[src/rtl/next_pc_unit.sv]
// Program-counter / branch-resolution stage with start/run/halt sequencing and a
// programmable branch-target table. Define NPC_REL_BRANCH_EN for pc-relative targets.
module next_pc_unit #(
    parameter int PC_W   = 10,
    parameter int TBL_AW = 4
) (
    input  logic              clk,
    input  logic              reset,
    input  logic              start,
    input  logic [PC_W-1:0]   start_addr,
    input  logic              stall_i,
    input  logic              branch_en,
    input  logic [TBL_AW-1:0] branch_idx,
    input  logic [7:0]        alu_rslt,
    input  logic              halt_i,
    input  logic              tbl_we,
    input  logic [TBL_AW-1:0] tbl_waddr,
    input  logic [PC_W-1:0]   tbl_wdata,
    output logic [PC_W-1:0]   pc,
    output logic              running,
    output logic              done,
    output logic              br_taken
);

    localparam int TBL_D = 1 << TBL_AW;

    typedef enum logic [1:0] {
        ST_IDLE   = 2'd0,
        ST_RUN    = 2'd1,
        ST_HALTED = 2'd2
    } state_t;

    state_t            r_state;
    state_t            w_state_nxt;
    logic [PC_W-1:0]   r_pc;
    logic [PC_W-1:0]   w_pc_nxt;
    logic              r_running;
    logic              r_done;
    logic              r_br_taken;
    logic              w_done_nxt;
    logic              w_br_nxt;
    logic [PC_W-1:0]   r_tbl [TBL_D];
    logic [PC_W-1:0]   w_entry;
    logic [PC_W-1:0]   w_target;
    logic              w_taken;
    logic              w_alu_unused;

    // Table read is taken from the registered array, so a same-cycle write is not yet visible.
    assign w_entry      = r_tbl[branch_idx];
    assign w_taken      = branch_en & alu_rslt[0];
    assign w_alu_unused = ^alu_rslt[7:1];

`ifdef NPC_REL_BRANCH_EN
    // Equal-width modular add is identical to adding the sign-extended entry and truncating.
    assign w_target = r_pc + w_entry;
`else
    assign w_target = w_entry;
`endif

    // Next-state, next-pc and pulse generation with stall > halt > branch > sequential priority.
    always_comb begin
        w_state_nxt = r_state;
        w_pc_nxt    = r_pc;
        w_done_nxt  = 1'b0;
        w_br_nxt    = 1'b0;
        case (r_state)
            ST_IDLE, ST_HALTED: begin
                if (start) begin
                    w_pc_nxt    = start_addr;
                    w_state_nxt = ST_RUN;
                end else begin
                    w_pc_nxt    = r_pc;
                    w_state_nxt = r_state;
                end
            end
            ST_RUN: begin
                if (stall_i) begin
                    w_pc_nxt = r_pc;
                end else if (halt_i) begin
                    w_state_nxt = ST_HALTED;
                    w_done_nxt  = 1'b1;
                end else if (w_taken) begin
                    w_pc_nxt = w_target;
                    w_br_nxt = 1'b1;
                end else begin
                    w_pc_nxt = r_pc + {{(PC_W-1){1'b0}}, 1'b1};
                end
            end
            default: begin
                w_state_nxt = ST_IDLE;
                w_pc_nxt    = r_pc;
            end
        endcase
    end

    // Sequencer state, pc and registered status outputs.
    always_ff @(posedge clk) begin
        if (reset) begin
            r_state    <= ST_IDLE;
            r_pc       <= {PC_W{1'b0}};
            r_running  <= 1'b0;
            r_done     <= 1'b0;
            r_br_taken <= 1'b0;
        end else begin
            r_state    <= w_state_nxt;
            r_pc       <= w_pc_nxt;
            r_running  <= (w_state_nxt == ST_RUN);
            r_done     <= w_done_nxt;
            r_br_taken <= w_br_nxt;
        end
    end

    // Branch-target table; writable in every state, cleared by reset.
    always_ff @(posedge clk) begin
        if (reset) begin
            for (int i = 0; i < TBL_D; i++) begin
                r_tbl[i] <= {PC_W{1'b0}};
            end
        end else if (tbl_we) begin
            r_tbl[tbl_waddr] <= tbl_wdata;
        end else begin
            r_tbl[tbl_waddr] <= r_tbl[tbl_waddr];
        end
    end

    assign pc       = r_pc;
    assign running  = r_running;
    assign done     = r_done;
    assign br_taken = r_br_taken;

endmodule

[config.mk]
export PLATFORM = ihp-sg13g2
export DESIGN_NAME = next_pc_unit
export DESIGN_NICKNAME = d
export VERILOG_FILES = /design/src/rtl/next_pc_unit.sv
export SDC_FILE = /design/constraint.sdc
export NUM_CORES = 1
export LEC_CHECK = 0
export BUFFER_PORTS_ARGS = -buffer_cell sg13g2_buf_4
export CORE_AREA = 20 20 208 211
export CTS_BUF_LIST = sg13g2_buf_4
export CTS_CLUSTER_SIZE = 5
export DETAILED_ROUTE_END_ITERATION = 10
export DIE_AREA = 0 0 228 231
export GPL_TIMING_DRIVEN = 0
export HOLD_SLACK_MARGIN = 0.08
export PLACE_DENSITY_LB_ADDON = 0.1
export SETUP_SLACK_MARGIN = 0.4
export SYNTH_ARGS = -nofsm -noshare
export SYNTH_HDL_FRONTEND = slang
export SYNTH_SLANG_ARGS = --single-unit
[constraint.sdc]
create_clock -name clk -period 1 [get_ports clk]
set_input_delay 0.1 -clock clk [delete_from_list [all_inputs] [get_ports clk]]
set_output_delay 0.1 -clock clk [all_outputs]
set_load 0.005 [all_outputs]
==> out/metrics.csv, run 1 <==
stage;metric;value;unit
clock_tree;path_clk_slew;0.05;ns
clock_tree;cts_buffers;49;
critical_path;cp-end-kind;flip-flop;
grt;gr-usage-metal2;28.2;%
drt;initialDrtViolationCount;605;
synthesis;yosysUniqueCellTypes;36;
finish;fill_cells;1450;
critical_path;critPathLaunchType;flip-flop;
critical_path;reg2reg_depth;7;
synthesis;synth_mux_area_share;13.8;%
die;die_width;228;um
grt;overflow;0;
grt;antenna_found_initial;0;
critical_path;r2r-start;pc[0];
finish;drive_above_1_share;35.8;%
die;tapCellCount;0;
placed_design;dp_hpwl;34900;um
drt;drtPass1Iterations;4;
finish;antenna-diode-count;0;
clock_tree;clk_path_buf_depth;3;
finish;final_cell_area;24800;um2
drt;ant_nets;0;
critical_path;cp.arrival;1.44;ns
critical_path;cp.depth;7;
timing;fin_ws;-0.160;ns
timing;finalCritPeriodShare;116;%
synthesis;synth_top_area_cell;dfrbpq_1;
die;die_h;231;um
synthesis;synth_top_cells_by_area;dfrbpq_1 49%, nand2_1 8.9%, mux4_1 8.1%;
clock_tree;cts_max_level;5;
synthesis;synthCells;940;
synthesis;ys_seq_elements;174;
critical_path;r2r_slack;-0.16;ns
critical_path;criticalPathCategory;flip-flop to flip-flop;
critical_path;required;1.28;ns
grt;grt_util_metal3;19.1;%
critical_path;crit_chain;buf_8 > nand4_1 > buf_2 > buf_1 > xnor2_1 > a221oi_1 > a221oi_1;
timing;rsz0062_at_grt;true;
die;pin_count;56;
power;irDropWorstVdd;9.40;mV
finish;layout_commonest_cell;tiehi;
power;power_frac_seq;63.7;%
grt;grt_max_degree;17;
grt;grt_pass1_wl;67700;um
synthesis;synth_top_area_share;49.1;%
clock_tree;cts_num_sinks;174;
critical_path;crit_fanout;4;
power;swShare;18.3;%
timing;tightest_slew;0.381;ns
timing;maxSlewViolCount;0;
power;combPwrFrac;11.5;%
critical_path;crit_path_start;pc[0];
job;cap_violations;0;
synthesis;synth_simple_gate_area_share;19.5;%
critical_path;cp_top_family;compound AO/OA/AOI/OAI gates;
drt;drc_errors;0;
die;die-area;52700;um2
synthesis;synth_xor_area_share;0.502;%
finish;final_cells;1378;
synthesis;ys_seq_area_share;49.1;%
synthesis;syn-cell-area;17400;um2
timing;final.min_clock_period;1.16;ns
placed_design;globalplace.congestion;0.475;
power;p_clk_share;24.8;%
die;rows;49;
synthesis;synth_comb_area_leader;simple AND/OR/NAND/NOR gates;
status;outcome;complete, but fails checks;
power;switchingPower;2.76;mW
timing;hold_viol_final;1;
critical_path;cpMaxStageDelayCell;a221oi_1;
synthesis;synth_compound_area_share;9.27;%
finish;nets;1408;
synthesis;synth_ff_type;dfrbpq_1;
critical_path;slowest_delay;0.22;ns
grt;metal4_usage;0.672;%
clock_tree;clk-insertion-delay-late;0.41;ns
finish;post-route-util;71.4;%
critical_path;timing.rr.end;pc[4];
drt;num_vias;8513;
critical_path;endpoint;pc[4];
grt;gr-usage-all-layers;11.8;%
power;p_per_area;608;nW/um2
timing;max_freq;862;MHz
grt;grt-busiest-layer;Metal2;
die;initial_core_util;49.9;%
clock_tree;cts_tree;built;
status;violations;negative hold slack, max-fanout violations, negative setup slack;
drt;avgViaCountPerCell;6.18;
timing;finClkSkew;0.0144;ns
grt;grt_pass1_vias;8337;
synthesis;synth.yosys.warnings;1;
critical_path;cp_common_cell;a221oi_1;
placed_design;place_area;20200;um2
power;p_int;12.3;mW
synthesis;avgSynthCellArea;18.5;um2
timing;hold_ws;-0.0000984;ns
power;power_leakage;869;nW
placed_design;portBuffers;32;
hold_path;hp-class;input port to flip-flop;
timing;fanout_violations;1;
critical_path;crit_buf_inv;3;
finish;area_growth;43.0;%
die;core_area;34800;um2
drt;routed_wl;48600;um
finish;layout_common_cells;174 x tiehi, 167 x nand2_2, 158 x dfrbpq_1;
drt;routedWlPerCell;35.3;um
placed_design;dp_cells;1218;
timing;relSlewSlack;84.8;%
clock_tree;clockRootBuffer;buf_4;
timing;setup_viol;22;
## power by group through the flow
stage / Combinational, mW / Clock (mW) / Sequential [mW]
after floorplan: 0.803 / 0 / 9.70
after global placement: 1.14 / 0 / 9.71
after detailed placement: 1.22 / 0 / 9.71
after CTS: 1.56 / 3.70 / 9.60
after global routing: 1.82 / 4.03 / 9.60
final: 1.74 / 3.74 / 9.60
## worst reg2reg max path: cells and delay by family, from the launching register on
| kind | cells | stage delay, ns |
|---|---|---|
| and+or+nand+nor | 1 | 0.10 |
| xor gates and xnor gates | 1 | 0.11 |
| AOI/OAI and AO/OA | 2 | 0.34 |
| buffers and inverters | 3 | 0.28 |
| DFF | 1 | 0.20 |
## how the worst min path moves through the flow
stage,from,end,slack (ns),depth (start not counted)
global route,tbl_wdata[6],r_tbl[4][6],-0.04,3
CTS,stall_i,done,-0.17,2
finish,tbl_wdata[6],r_tbl[4][6],-0.0001,3
floorplan,stall_i,done,0.16,1
detailed placement,stall_i,done,0.26,2
global placement,stall_i,done,0.26,2
## final cells by class
cell class	count	area [um2]	area share, %
Inverter	10	74.4	0.300
Tie cell	174	1260	5.09
Buffer	95	1990	8.04
Clock inverter	15	81.6	0.329
Clock buffer	49	711	2.87
Multi-Input combinational cell	660	7990	32.2
Sequential cell	174	8550	34.5
Timing Repair Buffer	201	4140	16.7
## sequential cells by signal (all words and copies together) (netlist names)
register	flops
r_state	2
pc	10
br_taken	1
done	1
r_tbl	160
## routing by layer
metal   part of all wire (%)  wire, um
Metal5                  0.13        64
Metal4                   7.2      3490
Metal3                    44     21500
Metal2                    48     23500
## through the flow
step           power (mW)  setup WS (ns)   TNS [ns]
2_1_floorplan        10.5      -0.000539  -0.000539
3_3_place_gp         10.8         -0.191     -15.60
3_5_place_dp         10.9         -0.878     -66.72
4_1_cts              14.9         -0.108      -1.16
5_1_grt              15.4         -0.199      -2.20
6_report             15.1         -0.160      -1.53
## what timing repair did
action / in CTS / in global routing
gates resized for setup: 279 / 108
hold buffers: 17 / 4
setup buffers: 42 / 35
endpoints found under the hold margin: 83 / 68
pin swaps: 40 / 68
setup endpoints to repair: 187 / 172
## cells by family (layout without fill, tap and decap cells)
| family | after synthesis | in the layout |
|---|---|---|
| buf+inv | 105 | 370 |
| mux | 91 | 91 |
| xor+xnor | 6 | 6 |
| flops | 174 | 174 |
| compound gates | 171 | 171 |
| simple gates | 392 | 392 |
| other cells | 1 | 174 |
## cells in the mapped netlist, drive strengths merged (11+ instances only)
| cell type | instances |
|---|---|
| mux4 | 37 |
| nor4 | 14 |
| nor2b | 41 |
| o21ai | 146 |
| nand2b | 11 |
| mux2 | 54 |
| nor2 | 18 |
| nand2 | 272 |
| dfrbpq | 174 |
| buf | 95 |
| a21oi | 11 |
Power figures use the tool's default switching activity.
==> run 2: changes to the inputs <==
==> constraint.sdc (replaced) <==
create_clock -name clk -period 1.2 [get_ports clk]
set_input_delay 0.12 -clock clk [delete_from_list [all_inputs] [get_ports clk]]
set_output_delay 0.12 -clock clk [all_outputs]
set_load 0.005 [all_outputs]
==> out/metrics.csv, run 2 (synthesis gave the netlist of run 1 again) <==
stage;metric;value;unit
status;outcome;complete, but fails checks;
status;violations;max-fanout violations;
finish;layout_commonest_cell;tiehi;
timing;finalCritPeriodShare;96.5;%
drt;routed_wl;46900;um
finish;fill_cells;1695;
critical_path;cp.arrival;1.40;ns
die;die-area;52700;um2
timing;rsz0062_at_grt;true;
grt;grt_max_degree;17;
timing;fanout_violations;1;
clock_tree;cts_max_level;5;
finish;area_growth;29.7;%
clock_tree;clk_path_buf_depth;3;
clock_tree;clockRootBuffer;buf_4;
timing;tightest_slew;0.401;ns
critical_path;crit_fanout;5;
drt;num_vias;8213;
die;tapCellCount;0;
clock_tree;cts_num_sinks;174;
die;pin_count;56;
timing;final.min_clock_period;1.16;ns
critical_path;cp-end-kind;flip-flop;
power;finalPower;12.4;mW
drt;ant_nets;0;
power;p_per_area;549;nW/um2
die;core_area;34800;um2
power;irDropWorstVdd;17.6;mV
placed_design;place_ws;-0.697;ns
power;power_leakage;924;nW
critical_path;slowest_delay;0.20;ns
finish;drive_above_1_share;27.5;%
critical_path;cp_common_cell;a221oi_1;
critical_path;critPathLaunchType;flip-flop;
timing;finClkSkew;0.0144;ns
critical_path;crit_buf_inv;2;
clock_tree;path_clk_slew;0.04;ns
critical_path;crit_chain;buf_8 > nand4_1 > buf_2 > nor3_2 > xor2_1 > a221oi_1 > a221oi_1;
placed_design;globalplace.congestion;0.479;
hold_path;hp-class;input port to flip-flop;
timing;fin_ws;0.0425;ns
finish;layout_common_cells;174 x tiehi, 159 x nand2_1, 159 x dfrbpq_1;
timing;hold_ws;0.0510;ns
finish;top_register;r_tbl;
timing;setup_viol;0;
drt;drtPass1Iterations;4;
drt;routedWlPerCell;34.4;um
timing;relSlewSlack;84.0;%
grt;gr-usage-all-layers;11.5;%
timing;maxSlewViolCount;0;
grt;overflow;0;
clock_tree;clk-insertion-delay-late;0.41;ns
critical_path;cpMaxStageDelayCell;dfrbpq_2;
grt;grt_pass1_wl;66000;um
die;die_width;228;um
drt;initialDrtViolationCount;531;
job;cap_violations;0;
drt;avgViaCountPerCell;6.03;
placed_design;dp_hpwl;34800;um
timing;max_freq;864;MHz
placed_design;portBuffers;32;
timing;hold_viol_final;0;
grt;antenna_found_initial;0;
clock_tree;cts_tree;built;
finish;nets;1391;
critical_path;required;1.45;ns
critical_path;cp_top_family;compound AO/OA/AOI/OAI gates;
critical_path;criticalPathCategory;flip-flop to flip-flop;
grt;grt_pass1_vias;8273;
die;rows;49;
drt;drc_errors;0;
clock_tree;cts_buffers;49;
finish;largest_reg_flops;160;
finish;antenna-diode-count;0;
die;initial_core_util;49.9;%
die;die_h;231;um
[run 2: changes by cell type in the layout (fill, tap and decap cells not counted), moves of 2 or more]
cell,delta
nand2_2,-54
nand2_1,+54
buf_8,-34
buf_4,+10
buf_16,-44
inv_1,+2
buf_2,+4
dlygate4sd3_1,+19
buf_1,+28
[run 2: worst paths after layout]
check / start / to / slack [ns] / cells past startpoint
max: pc[1] / pc[9] / 0.04 / 7
min: tbl_waddr[0] / r_tbl[12][6] / 0.05 / 5
max reg2reg: pc[1] / pc[9] / 0.04 / 7
min reg2reg: r_tbl[8][5] / r_tbl[8][5] / 0.30 / 2
[run 2: layout make-up]
cell class                      instances  area, um2  area share, %
Inverter                               10       59.9          0.266
Multi-Input combinational cell        660       7800           34.7
Tie cell                              174       1260           5.61
Clock buffer                           49        711           3.16
Buffer                                 95       1680           7.46
Timing Repair Buffer                  184       2350           10.5
Sequential cell                       174       8550           38.0
Clock inverter                         15       81.6          0.363
[run 2: stage by stage]
step	util (%)	instances	instance area (um2)	TNS, ns
floorplan	-	1113	19100	0
global placement	56.4	1145	19600	-0.0256
detailed placement	57.9	1218	20100	-36.37
CTS	63.4	1342	22000	0
global route	64.7	1361	22500	-0.0245
finish	64.7	1361	22500	0
[run 2: power breakdown]
part           switching (mW)  internal, mW
combinational           0.630         0.650
sequential             0.0479          7.95
clock                    1.54          1.53
total                    2.22          10.1
[run 2: worst register-to-register path: stages (launching register included)]
cell	delay (ns)
dfrbpq_2	0.20
buf_8	0.08
nand4_1	0.10
buf_2	0.12
nor3_2	0.11
xor2_1	0.13
a221oi_1	0.11
a221oi_1	0.17
[run 2: routing by layer]
| layer | GRT usage, % | up-vias | routed length, um |
|---|---|---|---|
| Metal3 | 19.3 | 275 | 21700 |
| Metal1 | - | 4032 | - |
| Metal4 | 1.16 | 5 | 3000 |
| Metal5 | 0 | - | 28 |
| Metal2 | 26.2 | 3901 | 22200 |
[run 2: timing repair]
item / in CTS / in global routing
setup endpoints to repair: 166 / 90
hold endpoints to repair: 77 / 6
pin swaps: 18 / 17
gates resized for setup: 82 / 49
setup buffers: 24 / 17
hold buffers: 36 / 2
==> run 3: changes to the inputs <==
--- a/config.mk
+++ b/config.mk
@@ -7,7 +7,6 @@
 export LEC_CHECK = 0
 export BUFFER_PORTS_ARGS = -buffer_cell sg13g2_buf_4
 export CORE_AREA = 20 20 208 211
-export CTS_BUF_LIST = sg13g2_buf_4
 export CTS_CLUSTER_SIZE = 5
 export DETAILED_ROUTE_END_ITERATION = 10
 export DIE_AREA = 0 0 228 231
==> out/metrics.csv, run 3 (synthesis gave the netlist of run 1 again) <==
stage;metric;value;unit
clock_tree;clockRootBuffer;buf_8;
timing;final.min_clock_period;1.18;ns
grt;grt_pass1_vias;8370;
finish;nets;1386;
clock_tree;clk-insertion-delay-late;0.37;ns
finish;post-route-util;67.2;%
critical_path;criticalPathCategory;input port to flip-flop;
finish;layout_common_cells;174 x tiehi, 160 x dfrbpq_1, 159 x nand2_1;
grt;grt_util_metal3;19.2;%
grt;antenna_found_initial;0;
die;die-area;52700;um2
critical_path;crit_fanout;8;
power;power_frac_seq;52.4;%
die;die_h;231;um
clock_tree;cts_max_level;5;
die;die_width;228;um
power;combPwrFrac;8.4;%
timing;rsz0062_at_grt;true;
timing;max_freq;848;MHz
critical_path;critPathLaunchType;input port;
drt;routedWlPerCell;35.0;um
grt;overflow;0;
finish;antenna-diode-count;0;
timing;hold_viol_final;1;
drt;num_vias;8313;
finish;multi_input_area;7790;um2
timing;finClkSkew;0.00585;ns
drt;drc_errors;0;
clock_tree;cts_tree;built;
power;p_per_area;657;nW/um2
grt;grt-busiest-layer;Metal2;
finish;largest_reg_flops;160;
drt;ant_nets;0;
critical_path;cp.arrival;1.40;ns
timing;fanout_violations;1;
clock_tree;clk_path_buf_depth;3;
placed_design;place_ws;-0.697;ns
power;p_int;12.6;mW
timing;setup_viol;0;
placed_design;globalplace.congestion;0.479;
power;irDropWorstVdd;15.7;mV
placed_design;dp_cells;1218;
drt;routed_wl;47400;um
finish;top_register;r_tbl;
clock_tree;path_clk_slew;0.03;ns
drt;initialDrtViolationCount;600;
finish;layout_commonest_cell;tiehi;
die;rows;49;
grt;gr-usage-metal2;27.0;%
finish;area_growth;34.6;%
power;switchingPower;2.69;mW
power;p_clk_share;39.2;%
placed_design;portBuffers;32;
clock_tree;cts_num_sinks;174;
status;violations;negative hold slack, max-fanout violations;
finish;final_cells;1356;
finish;seq_area;8550;um2
grt;metal4_usage;1.34;%
timing;maxSlewViolCount;0;
timing;fin_ws;0.0211;ns
placed_design;dp_hpwl;34800;um
clock_tree;cts_buffers;49;
timing;finalCritPeriodShare;98.2;%
grt;grt_max_degree;17;
grt;grt_pass1_wl;66900;um
finish;drive_above_1_share;28.5;%
drt;drtPass1Iterations;5;
die;core_area;34800;um2
timing;tightest_slew;0.389;ns
job;cap_violations;0;
die;initial_core_util;49.9;%
power;power_leakage;904;nW
die;pin_count;56;
critical_path;cp-end-kind;flip-flop;
timing;relSlewSlack;84.5;%
grt;gr-usage-all-layers;11.7;%
finish;fill_cells;1617;
timing;hold_ws;-0.0854;ns
critical_path;required;1.43;ns
drt;avgViaCountPerCell;6.13;
die;tapCellCount;0;
hold_path;hp-class;input port to flip-flop;
power;swShare;17.6;%
status;outcome;complete, but fails checks;
[run 3: cell type report]
| type | instances | area share [%] |
|---|---|---|
| Clock inverter | 14 | 0.326 |
| Tie cell | 174 | 5.41 |
| Inverter | 10 | 0.256 |
| Sequential cell | 174 | 36.6 |
| Multi-Input combinational cell | 660 | 33.4 |
| Clock buffer | 50 | 6.47 |
| Timing Repair Buffer | 179 | 10.2 |
| Buffer | 95 | 7.30 |
[run 3: per-layer routing]
| metal | wire length (um) | part of all wire (%) |
|---|---|---|
| Metal2 | 22800 | 48 |
| Metal3 | 21700 | 46 |
| Metal4 | 2820 | 5.9 |
| Metal5 | 18 | 0.038 |
[run 3: power by group through the flow]
stage	Combinational (mW)	Sequential [mW]	Clock [mW]
after CTS	1.18	8.03	5.99
after global routing	1.36	8.03	6.26
after global placement	0.945	8.09	0
final	1.29	8.03	6.01
after floorplan	0.663	8.08	0
after detailed placement	1.01	8.10	0
[run 3: final timing paths]
| check | from | endpoint | slack (ns) | cells past startpoint |
|---|---|---|---|---|
| worst max-delay path | halt_i | pc[4] | 0.02 | 8 |
| worst min-delay path | stall_i | done | -0.09 | 2 |
| worst max register to register | pc[1] | pc[9] | 0.08 | 7 |
| worst min register to register | r_tbl[8][0] | r_tbl[8][0] | 0.29 | 2 |
[run 3: critical path, cell delays in order]
cell and delay [ns]:
buf_4 0.06, dlygate4sd3_1 0.44, nor2_1 0.22, a21o_2 0.19
buf_8 0.08, buf_16 0.07, o21ai_1 0.05, a221oi_1 0.17
[run 3: timing repair]
action,4_1_cts,5_1_grt
pin swaps,17,23
gates resized for setup,94,65
setup endpoints to repair,173,141
hold endpoints to repair,64,12
setup buffers,26,11
hold buffers,34,3
[run 3: through the flow]
step	instance area (um2)	setup TNS, ns	power (mW)
6_report	23300	0	15.3
5_1_grt	23300	0	15.7
4_1_cts	22900	0	15.2
3_5_place_dp	20100	-36.37	9.11
3_3_place_gp	19600	-0.0256	9.04
2_1_floorplan	19100	0	8.74
